===== config.mk =====
export PLATFORM = ihp-sg13g2
export DESIGN_NAME = instr_issue_seq
export DESIGN_NICKNAME = d
export VERILOG_FILES = /design/src/rtl/instr_issue_seq.sv
export SDC_FILE = /design/constraint.sdc
export NUM_CORES = 1
export LEC_CHECK = 0
export ABC_AREA = 1
export BUFFER_PORTS_ARGS = -buffer_cell sg13g2_buf_2
export CORE_ASPECT_RATIO = 0.6
export CORE_MARGIN = 24
export CORE_UTILIZATION = 58
export DETAILED_ROUTE_END_ITERATION = 7
export PLACE_DENSITY = 0.91
export SETUP_SLACK_MARGIN = 0.15
export SLEW_MARGIN = 5
export SYNTH_ARGS = -nofsm -noshare
export SYNTH_HDL_FRONTEND = slang
export SYNTH_SLANG_ARGS = --single-unit

===== constraint.sdc =====
create_clock -name clk -period 2.79 [get_ports clk]
set_input_delay 0.1395 -clock clk [delete_from_list [all_inputs] [get_ports clk]]
set_output_delay 0.1395 -clock clk [all_outputs]
set_load 0.03 [all_outputs]

===== src/rtl/instr_issue_seq.sv =====
// -----------------------------------------------------------------------------
// instr_issue_seq
// Instruction fetch/issue sequencer. Fetches instruction words from an
// instruction memory over a req/ack handshake (variable latency), splits each
// word into opcode/rd/rs/rt and presents one instruction at a time to the
// decoder with an issue strobe. Stops on HALT (opcode 4'b1111) or at the last
// program word, and records any illegal opcode that had to be skipped.
//
// Ports
//   clk        in   rising-edge clock
//   rst_n      in   synchronous reset, active low
//   start      in   run program from PC 0 (honoured only in IDLE/DONE)
//   imem_req   out  instruction memory read request
//   imem_addr  out  read address (equals pc while imem_req=1)
//   imem_ack   in   imem_data valid this cycle (ignored outside FETCH)
//   imem_data  in   instruction word [19:16] op, [15:11] rd, [10:6] rs, [5:1] rt
//   opcode     out  opcode for the decoder, qualified by issue
//   rd/rs/rt   out  register addresses of the issued instruction
//   issue      out  instruction presented this cycle (1 cycle ALU, 2 cycles SW)
//   pc         out  current program counter
//   busy       out  high in FETCH/DECODE/ISSUE
//   done       out  high in DONE
//   illegal    out  sticky flag: an illegal opcode was skipped since last start
// -----------------------------------------------------------------------------
module instr_issue_seq #(
  parameter int ADDR_W   = 8,
  parameter int INSTR_W  = 20,
  parameter int PROG_LEN = 256
) (
  input  logic                clk,
  input  logic                rst_n,
  input  logic                start,
  output logic                imem_req,
  output logic [ADDR_W-1:0]   imem_addr,
  input  logic                imem_ack,
  input  logic [INSTR_W-1:0]  imem_data,
  output logic [3:0]          opcode,
  output logic [4:0]          rd,
  output logic [4:0]          rs,
  output logic [4:0]          rt,
  output logic                issue,
  output logic [ADDR_W-1:0]   pc,
  output logic                busy,
  output logic                done,
  output logic                illegal
);

  typedef enum logic [2:0] {
    IDLE   = 3'd0,
    FETCH  = 3'd1,
    DECODE = 3'd2,
    ISSUE  = 3'd3,
    DONE   = 3'd4
  } state_t;

  localparam logic [ADDR_W-1:0] LAST_PC = ADDR_W'(PROG_LEN - 1);
  localparam logic [ADDR_W-1:0] PC_ZERO = {ADDR_W{1'b0}};
  localparam logic [ADDR_W-1:0] PC_ONE  = {{(ADDR_W-1){1'b0}}, 1'b1};

  localparam logic [3:0] OP_SW   = 4'b0110;
  localparam logic [3:0] OP_HALT = 4'b1111;

  state_t               state_r, state_s;
  logic [ADDR_W-1:0]    pc_r, pc_s;
  logic                 imem_req_r, imem_req_s;
  logic [ADDR_W-1:0]    imem_addr_r, imem_addr_s;
  logic [3:0]           opcode_r, opcode_s;
  logic [4:0]           rd_r, rd_s;
  logic [4:0]           rs_r, rs_s;
  logic [4:0]           rt_r, rt_s;
  logic                 issue_r, issue_s;
  logic                 busy_r, busy_s;
  logic                 done_r, done_s;
  logic                 illegal_r, illegal_s;
  // Instruction register; bit 0 of the word carries no information.
  logic [INSTR_W-1:1]   ir_r, ir_s;
  // Set while an SW still owes its second issue cycle.
  logic                 sw_hold_r, sw_hold_s;
  logic [3:0]           ir_op_s;
  logic                 unused_lsb_s;

  assign ir_op_s      = ir_r[19:16];
  assign unused_lsb_s = imem_data[0];

  // Next-state and next-output logic; every output is computed here and registered below.
  always_comb begin
    state_s     = state_r;
    pc_s        = pc_r;
    imem_req_s  = imem_req_r;
    imem_addr_s = imem_addr_r;
    opcode_s    = opcode_r;
    rd_s        = rd_r;
    rs_s        = rs_r;
    rt_s        = rt_r;
    issue_s     = 1'b0;
    busy_s      = busy_r;
    done_s      = done_r;
    illegal_s   = illegal_r;
    ir_s        = ir_r;
    sw_hold_s   = 1'b0;

    case (state_r)
      IDLE, DONE: begin
        if (start) begin
          state_s     = FETCH;
          pc_s        = PC_ZERO;
          imem_req_s  = 1'b1;
          imem_addr_s = PC_ZERO;
          busy_s      = 1'b1;
          done_s      = 1'b0;
          illegal_s   = 1'b0;
        end else begin
          state_s = state_r;
        end
      end

      FETCH: begin
        if (imem_ack) begin
          ir_s       = imem_data[INSTR_W-1:1];
          imem_req_s = 1'b0;
          state_s    = DECODE;
        end else begin
          state_s = FETCH;
        end
      end

      DECODE: begin
        if (ir_op_s == OP_HALT) begin
          // HALT leaves pc pointing at the HALT word.
          state_s = DONE;
          busy_s  = 1'b0;
          done_s  = 1'b1;
        end else if (ir_op_s <= OP_SW) begin
          state_s   = ISSUE;
          issue_s   = 1'b1;
          opcode_s  = ir_op_s;
          rd_s      = ir_r[15:11];
          rs_s      = ir_r[10:6];
          rt_s      = ir_r[5:1];
          sw_hold_s = (ir_op_s == OP_SW);
        end else begin
          // Illegal opcode: skip it without an issue pulse and move on.
          illegal_s = 1'b1;
          if (pc_r == LAST_PC) begin
            state_s = DONE;
            busy_s  = 1'b0;
            done_s  = 1'b1;
          end else begin
            state_s     = FETCH;
            pc_s        = pc_r + PC_ONE;
            imem_req_s  = 1'b1;
            imem_addr_s = pc_r + PC_ONE;
          end
        end
      end

      ISSUE: begin
        if (sw_hold_r) begin
          // Second SW cycle: keep the instruction on the bus unchanged.
          state_s = ISSUE;
          issue_s = 1'b1;
        end else if (pc_r == LAST_PC) begin
          state_s = DONE;
          busy_s  = 1'b0;
          done_s  = 1'b1;
        end else begin
          state_s     = FETCH;
          pc_s        = pc_r + PC_ONE;
          imem_req_s  = 1'b1;
          imem_addr_s = pc_r + PC_ONE;
        end
      end

      default: begin
        state_s    = IDLE;
        imem_req_s = 1'b0;
        busy_s     = 1'b0;
        done_s     = 1'b0;
      end
    endcase
  end

  // State and output registers with synchronous active-low reset.
  always_ff @(posedge clk) begin
    if (!rst_n) begin
      state_r     <= IDLE;
      pc_r        <= PC_ZERO;
      imem_req_r  <= 1'b0;
      imem_addr_r <= PC_ZERO;
      opcode_r    <= 4'b0000;
      rd_r        <= 5'b00000;
      rs_r        <= 5'b00000;
      rt_r        <= 5'b00000;
      issue_r     <= 1'b0;
      busy_r      <= 1'b0;
      done_r      <= 1'b0;
      illegal_r   <= 1'b0;
      ir_r        <= {(INSTR_W-1){1'b0}};
      sw_hold_r   <= 1'b0;
    end else begin
      state_r     <= state_s;
      pc_r        <= pc_s;
      imem_req_r  <= imem_req_s;
      imem_addr_r <= imem_addr_s;
      opcode_r    <= opcode_s;
      rd_r        <= rd_s;
      rs_r        <= rs_s;
      rt_r        <= rt_s;
      issue_r     <= issue_s;
      busy_r      <= busy_s;
      done_r      <= done_s;
      illegal_r   <= illegal_s;
      ir_r        <= ir_s;
      sw_hold_r   <= sw_hold_s;
    end
  end

  assign imem_req  = imem_req_r;
  assign imem_addr = imem_addr_r;
  assign opcode    = opcode_r;
  assign rd        = rd_r;
  assign rs        = rs_r;
  assign rt        = rt_r;
  assign issue     = issue_r;
  assign pc        = pc_r;
  assign busy      = busy_r;
  assign done      = done_r;
  assign illegal   = illegal_r;

endmodule


==> flow_summary.toml, run 1 <==
[synth]
synth_seq_cells = 55
synth_compound_area_share_pct = 19.0
synth_xor_area_share_pct = 0
synth_comb_area_leader = "compound AO/OA/AOI/OAI gates"
yosys_warnings = 1
ys_seq_area_share_pct = 56.8
synth.avg_cell_area_um2 = 16.0
yosys.area_share.simple_pct = 15.6
syn_inst = 296
synthMuxAreaShare_pct = 0
synth.distinct_cells = 24
syn-cell-area_um2 = 4740

[detailed_routing]
via_per_inst = 5.22
drc = 0
drt_first_pass_iters = 4
dr_total_vias = 2184
ant_nets = 0
routed_wl_um = 9350
drt_iter0_markers = 106
routedWlPerCell_um = 22.4

[floorplanning]
n_tap_cell = 0
die-area_um2 = 19400
die_w_um = 165
die_h_um = 118
core_um2 = 7500
ios = 64
rows = 17
start_util_pct = 63.3

[placement]
place_ws_ns = 1.19
placed_cell_area_um2 = 5640
numPortBuffers = 62
numPlacedInstances = 408
gp_congestion = 0.490
dp.final_hpwl_um = 7690

[timing]
worst_hold_slack_ns = 0.0674
hold_viol = 0
post-route-period-util_pct = 59.3
finalWorstSetupSlack_ns = 1.14
tns_ns = 0
clock_skew_ns = 0.00813
setup_violations = 0
rsz0062_at_grt = "false"
slew_headroom_pct = 80.3
drv_fanout = 0
worst-slew-pin-transition_ns = 0.494
fmax_mhz = 604
layout_min_cycle_time_ns = 1.65
maxSlewViolCount = 0

[clock_network]
numCtsBuffers = 9
htreeDepth = 3
clock_latency_ns = 0.24
cts-root-buf = "buf_4"
cts_setup_buffers = 0
clk_path_buf_depth = 2
cts-hold-fix-buffers = 0
cts_num_sinks = 55
cts_resized = 0
clkTransAtPathRegs_ns = 0.05
cts_tree = "done"

[worst_setup_path]
worstSetupPathType = "reg -> reg"
cp.required_ns = 2.90
cp.arrival_ns = 1.77
path_common_cell = "nand2_1"
worstSetupEndpointType = "flip-flop"
cpPeakStageDelay_ns = 0.45
worstPathCellList = "nor2b_1, buf_1, nand2_1, nor2_1, inv_1, nand2_1, nor2_2, nand3_1, nand2_2, nor2b_2"
crit_slowest_cell = "nand3_1"
cp_max_fo = 8
cp_num_buf_inv = 2
critPathTopFamily = "simple AND/OR/NAND/NOR gates"
cp_num_cells = 10
critPathLaunchType = "flip-flop"
ff2ff_path_depth = 10

[global_routing]
grt_pass1_vias = 2320
grt_max_degree = 9
grt_antenna_before_repair = 0
grt_overflow = 0
grt_pass1_wl_um = 14400
grt.total_usage_pct = 6.59

[finish]
multi_input_comb_area_um2 = 1640
antenna_cells = 0
final_cell_mix = "buf_2 (62), dfrbpq_1 (55), tiehi (55)"
area_growth_pct = 21.8
fin_nets = 443
fin_cells = 418
layout_commonest_cell = "buf_2"
final_area_um2 = 5780
fillers = 340
drive_gt1_share_pct = 21.8
seqCellArea_um2 = 2690
fin_util_pct = 77.1

[run]
cap_violations = 0

[power_and_ir_drop]
power.density_nw_per_um2 = 281
finalPower_mw = 1.62
max-vdd-ir-drop_mv = 4.87
p_leak_nw = 135

[outcome]
status = "complete, no violations"

[worst_hold_path]
hp-class = "in -> reg"
min_path_cells = 3
## kinds of logic after synthesis
group / after synthesis
compound gates: 95
buf+inv: 61
simple gates: 84
other cells: 1
flops: 55
## registers in the layout (all words and copies together) (netlist names)
register,count
imem_req,1
illegal,1
pc,8
state_r,3
issue,1
rt,5
busy,1
ir_r,19
opcode,4
done,1
sw_hold_r,1
rs,5
rd,5
## where the power goes
group          switching (mW)  internal [mW]  total [mW]
Sequential             0.0190           1.13        1.15
Clock                   0.161          0.120       0.281
Combinational           0.130         0.0623       0.192
## final cells by class
| cell class | count | share of cell area, % |
|---|---|---|
| inverter | 39 | 3.67 |
| sequential | 55 | 46.6 |
| timing repair buffer | 80 | 12.0 |
| tie | 55 | 6.91 |
| clock inverter | 1 | 0.0942 |
| multi-input combinational | 179 | 28.4 |
| clock buffer | 9 | 2.26 |
## Yosys cell counts
cell	number	share of area, %
dfrbpq_1	55	57
and3_1	1	0.27
nand3_1	12	2.3
nor2_1	20	3.1
nand2b_1	2	0.38
tiehi	1	0.15
a21oi_2	7	2.1
nand4_1	4	0.92
buf_1	18	2.8
nand3b_1	1	0.27
nand2_1	20	3.1
buf_8	1	0.50
nor3_1	9	1.7
buf_4	1	0.31
a21oi_1	46	8.8
nor2_2	2	0.46
buf_2	2	0.38
inv_1	39	4.5
nor3_2	1	0.34
nor2b_2	3	0.80
nor2b_1	2	0.38
o21ai_1	40	7.7
nand2_2	7	1.6
a22oi_1	2	0.46
## layer usage
layer,share of wire (%),track usage [%],vias up,routed length [um]
Metal4,1.7,0,2,157
Metal2,53,15.9,934,4960
Metal1,-,-,1206,-
Metal5,0.011,0,-,1
Metal3,45,11.0,42,4230
## worst paths after layout
path / startpoint / endpoint / slack, ns
setup / recovery: state_r[1]$_SDFFE_PN0P_ / pc[2]$_SDFFE_PN0P_ / 1.14
hold / removal: imem_data[16] / ir_r[16]$_SDFFE_PN0P_ / 0.07
setup reg to reg: state_r[1]$_SDFFE_PN0P_ / pc[2]$_SDFFE_PN0P_ / 1.14
hold reg to reg: opcode[0]$_SDFFE_PN0P_ / opcode[0]$_SDFFE_PN0P_ / 0.29
## tightest hold or removal path: cells and delay by family
kind                   cells  cell delay, ns
buffers and inverters      2            0.09
AO/OA/AOI/OAI              1            0.05
Power figures use the tool's default switching activity.
==> run 2: changes to the inputs <==
Settings changed: CORE_UTILIZATION 58 to 54, PLACE_DENSITY 0.91 to 0.85.
Clock period 2.79 ns to 1.7 ns, I/O delays scaled along.
==> flow_summary.toml, run 2 (synthesis results as in run 1) <==
[outcome]
status = "complete, no violations"

[worst_setup_path]
path_common_cell = "nand3_1"
cp-startpoint = "pc[1]$_SDFFE_PN0P_"
cpPeakStageDelay_ns = 0.25
worstPathCellList = "nand2_2, nor2b_2, nand3_1, nor3_2, nand3_1, nand3_1, buf_8, nand2_2, a21oi_2"
reg2reg_from = "pc[1]$_SDFFE_PN0P_"
cp_num_buf_inv = 1
crit_end = "pc[6]$_SDFFE_PN0P_"
cp.arrival_ns = 1.52
ff2ff_path_depth = 9
cp.required_ns = 1.81
cp_num_cells = 9
cp_max_fo = 8
rrSetupSlack_ns = 0.29
r2r-end = "pc[6]$_SDFFE_PN0P_"
worstSetupEndpointType = "flip-flop"
critPathTopFamily = "simple AND/OR/NAND/NOR gates"
critPathLaunchType = "flip-flop"
worstSetupPathType = "reg -> reg"
crit_slowest_cell = "dfrbpq_1"

[clock_network]
cts_resized = 0
cts-root-buf = "buf_4"
cts_num_sinks = 55
cts_tree = "done"
clk_path_buf_depth = 2
clock_latency_ns = 0.24
numCtsBuffers = 9
htreeDepth = 3
clkTransAtPathRegs_ns = 0.05

[global_routing]
grt_overflow = 0
grt_pass1_wl_um = 14300
grt_pass1_vias = 2306
grt.total_usage_pct = 6.29
grt_max_degree = 9
grt_antenna_before_repair = 0

[floorplanning]
core_um2 = 8230
die_w_um = 169
start_util_pct = 57.6
rows = 18
n_tap_cell = 0
die-area_um2 = 20400
die_h_um = 121
ios = 64

[finish]
fillers = 391
multi_input_comb_area_um2 = 1640
drive_gt1_share_pct = 22.0
regMostFlops = "ir_r"
fin_util_pct = 70.9
fin_nets = 447
area_growth_pct = 23.0
layout_commonest_cell = "buf_2"
antenna_cells = 0
seqCellArea_um2 = 2690
final_cell_mix = "buf_2 (63), dfrbpq_1 (55), tiehi (55)"
largest_reg_flops = 19
final_area_um2 = 5830

[placement]
dp.final_hpwl_um = 7580
place_ws_ns = 0.181
placed_cell_area_um2 = 5650
gp_congestion = 0.518
numPortBuffers = 62

[timing]
hold_viol = 0
fmax_mhz = 710
worst_hold_slack_ns = 0.0502
finalWorstSetupSlack_ns = 0.291
setup_violations = 0
slew_headroom_pct = 90.5
drv_fanout = 0
rsz0062_at_grt = "false"
layout_min_cycle_time_ns = 1.41
worst-slew-pin-transition_ns = 0.238
post-route-period-util_pct = 82.9
clock_skew_ns = 0.00591
maxSlewViolCount = 0
tns_ns = 0

[detailed_routing]
drc = 0
dr_total_vias = 2254
routedWlPerCell_um = 22.2
routed_wl_um = 9380
drt_first_pass_iters = 4
ant_nets = 0
via_per_inst = 5.34
drt_iter0_markers = 119

[run]
cap_violations = 0

[power_and_ir_drop]
power.density_nw_per_um2 = 459
max-vdd-ir-drop_mv = 8.03
p_leak_nw = 179

[worst_hold_path]
hp-class = "in -> reg"
## run 2: changes by cell type in the layout (fill, tap and decap cells not counted), sizes merged
cell         change
buf              +3
dlygate4sd3      +1
## run 2: power by group
| part | switching (mW) | total [mW] | internal, mW |
|---|---|---|---|
| Combinational | 0.215 | 0.329 | 0.114 |
| Sequential | 0.0319 | 1.89 | 1.86 |
| Clock | 0.266 | 0.463 | 0.197 |
| Total | 0.512 | 2.68 | 2.17 |
## run 2: final cells by class
class	instances	area share [%]
Clock buffer	9	2.24
Clock inverter	1	0.0933
Inverter	39	3.64
Multi-Input combinational cell	179	28.1
Sequential cell	55	46.2
Tie cell	55	6.84
Timing Repair Buffer	84	12.8
## run 2: how the worst min path moves through the flow
| stage | cells past startpoint | slack, ns | end | startpoint |
|---|---|---|---|---|
| 3_3_place_gp | 3 | 0.25 | ir_r[16]$_SDFFE_PN0P_ | imem_data[16] |
| 3_5_place_dp | 3 | 0.26 | ir_r[16]$_SDFFE_PN0P_ | imem_data[16] |
| 2_1_floorplan | 2 | 0.18 | ir_r[16]$_SDFFE_PN0P_ | imem_data[16] |
| 6_report | 3 | 0.05 | ir_r[15]$_SDFFE_PN0P_ | imem_data[15] |
| 4_1_cts | 3 | 0.001 | ir_r[16]$_SDFFE_PN0P_ | imem_data[16] |
| 5_1_grt | 3 | 0.02 | ir_r[15]$_SDFFE_PN0P_ | imem_data[15] |
## run 2: routing by layer
layer,routed length [um],global-route usage [%],up-vias
Metal3,4500,10.9,32
Metal2,4740,14.7,1006
Metal5,0,0,-
Metal1,-,-,1216
Metal4,152,0,0
## run 2: repair_timing
item                                   4_1_cts  5_1_grt
hold buffers                                 0        1
setup buffers                                0        2
setup endpoints to repair                    0        7
endpoints found under the hold margin        0        1
## run 2: worst min-delay path, cell delays in order
cell and delay (ns):
buf_2 0.06, o21ai_1 0.08, a21oi_1 0.03
## run 2: metrics by stage
step	std cells	power (mW)
after floorplan	350	2.13
after global placement	409	2.21
after detailed placement	409	2.23
after CTS	419	2.68
after global routing	422	2.78
final	422	2.68
==> run 3: changes to the inputs <==
Clock period 1.7 ns to 1.45 ns, I/O delays scaled along.
==> flow_summary.toml, run 3 (synthesis results as in run 1) <==
[finish]
largest_reg_flops = 19
fin_nets = 461
area_growth_pct = 27.2
antenna_cells = 0
final_cell_mix = "buf_2 (69), tiehi (55), dfrbpq_1 (51)"
fin_util_pct = 73.3
fin_cells = 436
regMostFlops = "ir_r"
drive_gt1_share_pct = 26.8
layout_commonest_cell = "buf_2"

[detailed_routing]
ant_nets = 0
dr_total_vias = 2291
routed_wl_um = 9860
drc = 0
drt_iter0_markers = 114
routedWlPerCell_um = 22.6
via_per_inst = 5.25
drt_first_pass_iters = 4

[outcome]
status = "complete, no violations"

[power_and_ir_drop]
seqPwrFrac_pct = 69.8
power.density_nw_per_um2 = 526
max-vdd-ir-drop_mv = 6.53
p_leak_nw = 174
p_comb_share_pct = 13.2
p_sw_share_pct = 19.2
pwr-share-clk_pct = 17.0
power_switching_mw = 0.608
internal_power_mw = 2.57

[timing]
layout_min_cycle_time_ns = 1.27
clock_skew_ns = 0.00531
slew_headroom_pct = 90.8
hold_viol = 0
post-route-period-util_pct = 87.7
worst-slew-pin-transition_ns = 0.229
finalWorstSetupSlack_ns = 0.178
rsz0062_at_grt = "true"
fmax_mhz = 786
drv_fanout = 0
tns_ns = 0
maxSlewViolCount = 0
setup_violations = 0

[worst_hold_path]
hp-class = "in -> reg"

[clock_network]
numCtsBuffers = 9
cts-root-buf = "buf_4"
cts_num_sinks = 55
clock_latency_ns = 0.23
clk_path_buf_depth = 2
htreeDepth = 3
clkTransAtPathRegs_ns = 0.05
cts_tree = "done"

[worst_setup_path]
worstSetupEndpointType = "flip-flop"
worstPathCellList = "nand3_1, nand2_2, a21oi_1, nor2_2, buf_2, nor2b_2, nand3_1, a21oi_1"
cp_max_fo = 5
crit_slowest_cell = "dfrbpq_1"
cp.required_ns = 1.55
cp.arrival_ns = 1.38
critPathLaunchType = "flip-flop"
cpPeakStageDelay_ns = 0.21
worstSetupPathType = "reg -> reg"

[placement]
dp.final_hpwl_um = 7700
gp_congestion = 0.518
numPlacedInstances = 414
place_ws_ns = 0.0646
numPortBuffers = 62

[floorplanning]
start_util_pct = 57.6
die-area_um2 = 20400
ios = 64
die_w_um = 169
rows = 18
core_um2 = 8230
die_h_um = 121
n_tap_cell = 0

[run]
cap_violations = 0

[global_routing]
grt_pass1_wl_um = 14900
grt_overflow = 0
grt.total_usage_pct = 6.57
grt_max_degree = 9
grt_antenna_before_repair = 0
grt_pass1_vias = 2374
[run 3: changes by cell type in the layout (fill, tap and decap cells not counted), sizes merged]
cell	before	now
buf	92	106
[run 3: final cells by class]
type | count | area [um^2]
clock inverter | 1 | 5.44
multi-input combinational | 179 | 1690
inverter | 39 | 214
timing repair buffer | 98 | 893
tie | 55 | 399
fill | 364 | 2200
clock buffer | 9 | 131
sequential | 55 | 2700
[run 3: through the flow]
stage                     instance area, um^2  power (mW)  hold slack, ns
after floorplan                          5130        2.50           0.172
after global placement                   5700        2.60           0.240
after detailed placement                 5700        2.61           0.239
after CTS                                5870        3.16          0.0213
after global routing                     6030        3.30          0.0126
final                                    6030        3.17          0.0371
[run 3: timing repair]
| item | CTS | global route |
|---|---|---|
| setup buffers | 1 | 10 |
| hold buffers | 1 | 0 |
| pin swaps | 1 | 5 |
| gates resized for setup | 3 | 20 |
| endpoints found under the hold margin | 1 | 0 |
| endpoints found under the setup margin | 13 | 26 |
[run 3: power by group through the flow]
| stage | clock network [mW] | logic (mW) | registers, mW |
|---|---|---|---|
| global placement | 0 | 0.363 | 2.24 |
| CTS | 0.557 | 0.386 | 2.21 |
| global route | 0.622 | 0.461 | 2.22 |
| finish | 0.540 | 0.420 | 2.21 |
| detailed placement | 0 | 0.374 | 2.24 |
| floorplan | 0 | 0.218 | 2.28 |
[run 3: path summary, 6_finish.rpt]
kind	start	cells after the start	slack (ns)	to
worst min-delay path	imem_data[6]	3	0.04	ir_r[6]$_SDFFE_PN0P_
worst max register to register	ir_r[17]$_SDFFE_PN0P_	8	0.18	pc[7]$_SDFFE_PN0P_
worst max-delay path	ir_r[17]$_SDFFE_PN0P_	8	0.18	pc[7]$_SDFFE_PN0P_
worst min register to register	opcode[3]$_SDFFE_PN0P_	1	0.29	opcode[3]$_SDFFE_PN0P_
[run 3: worst max-delay path, delay by kind of cell, from the launching register on]
family / cells / cell delay (ns)
AO/OA/AOI/OAI: 2 / 0.23
buffers and inverters: 1 / 0.11
flip-flops: 1 / 0.21
AND/OR/NAND/NOR: 5 / 0.59
[run 3: per-layer routing]
layer	track usage (%)	vias up	wire (um)
Metal1	-	1242	-
Metal2	15.0	1010	5040
Metal3	11.6	37	4620
Metal4	0	2	192
Metal5	0	-	3
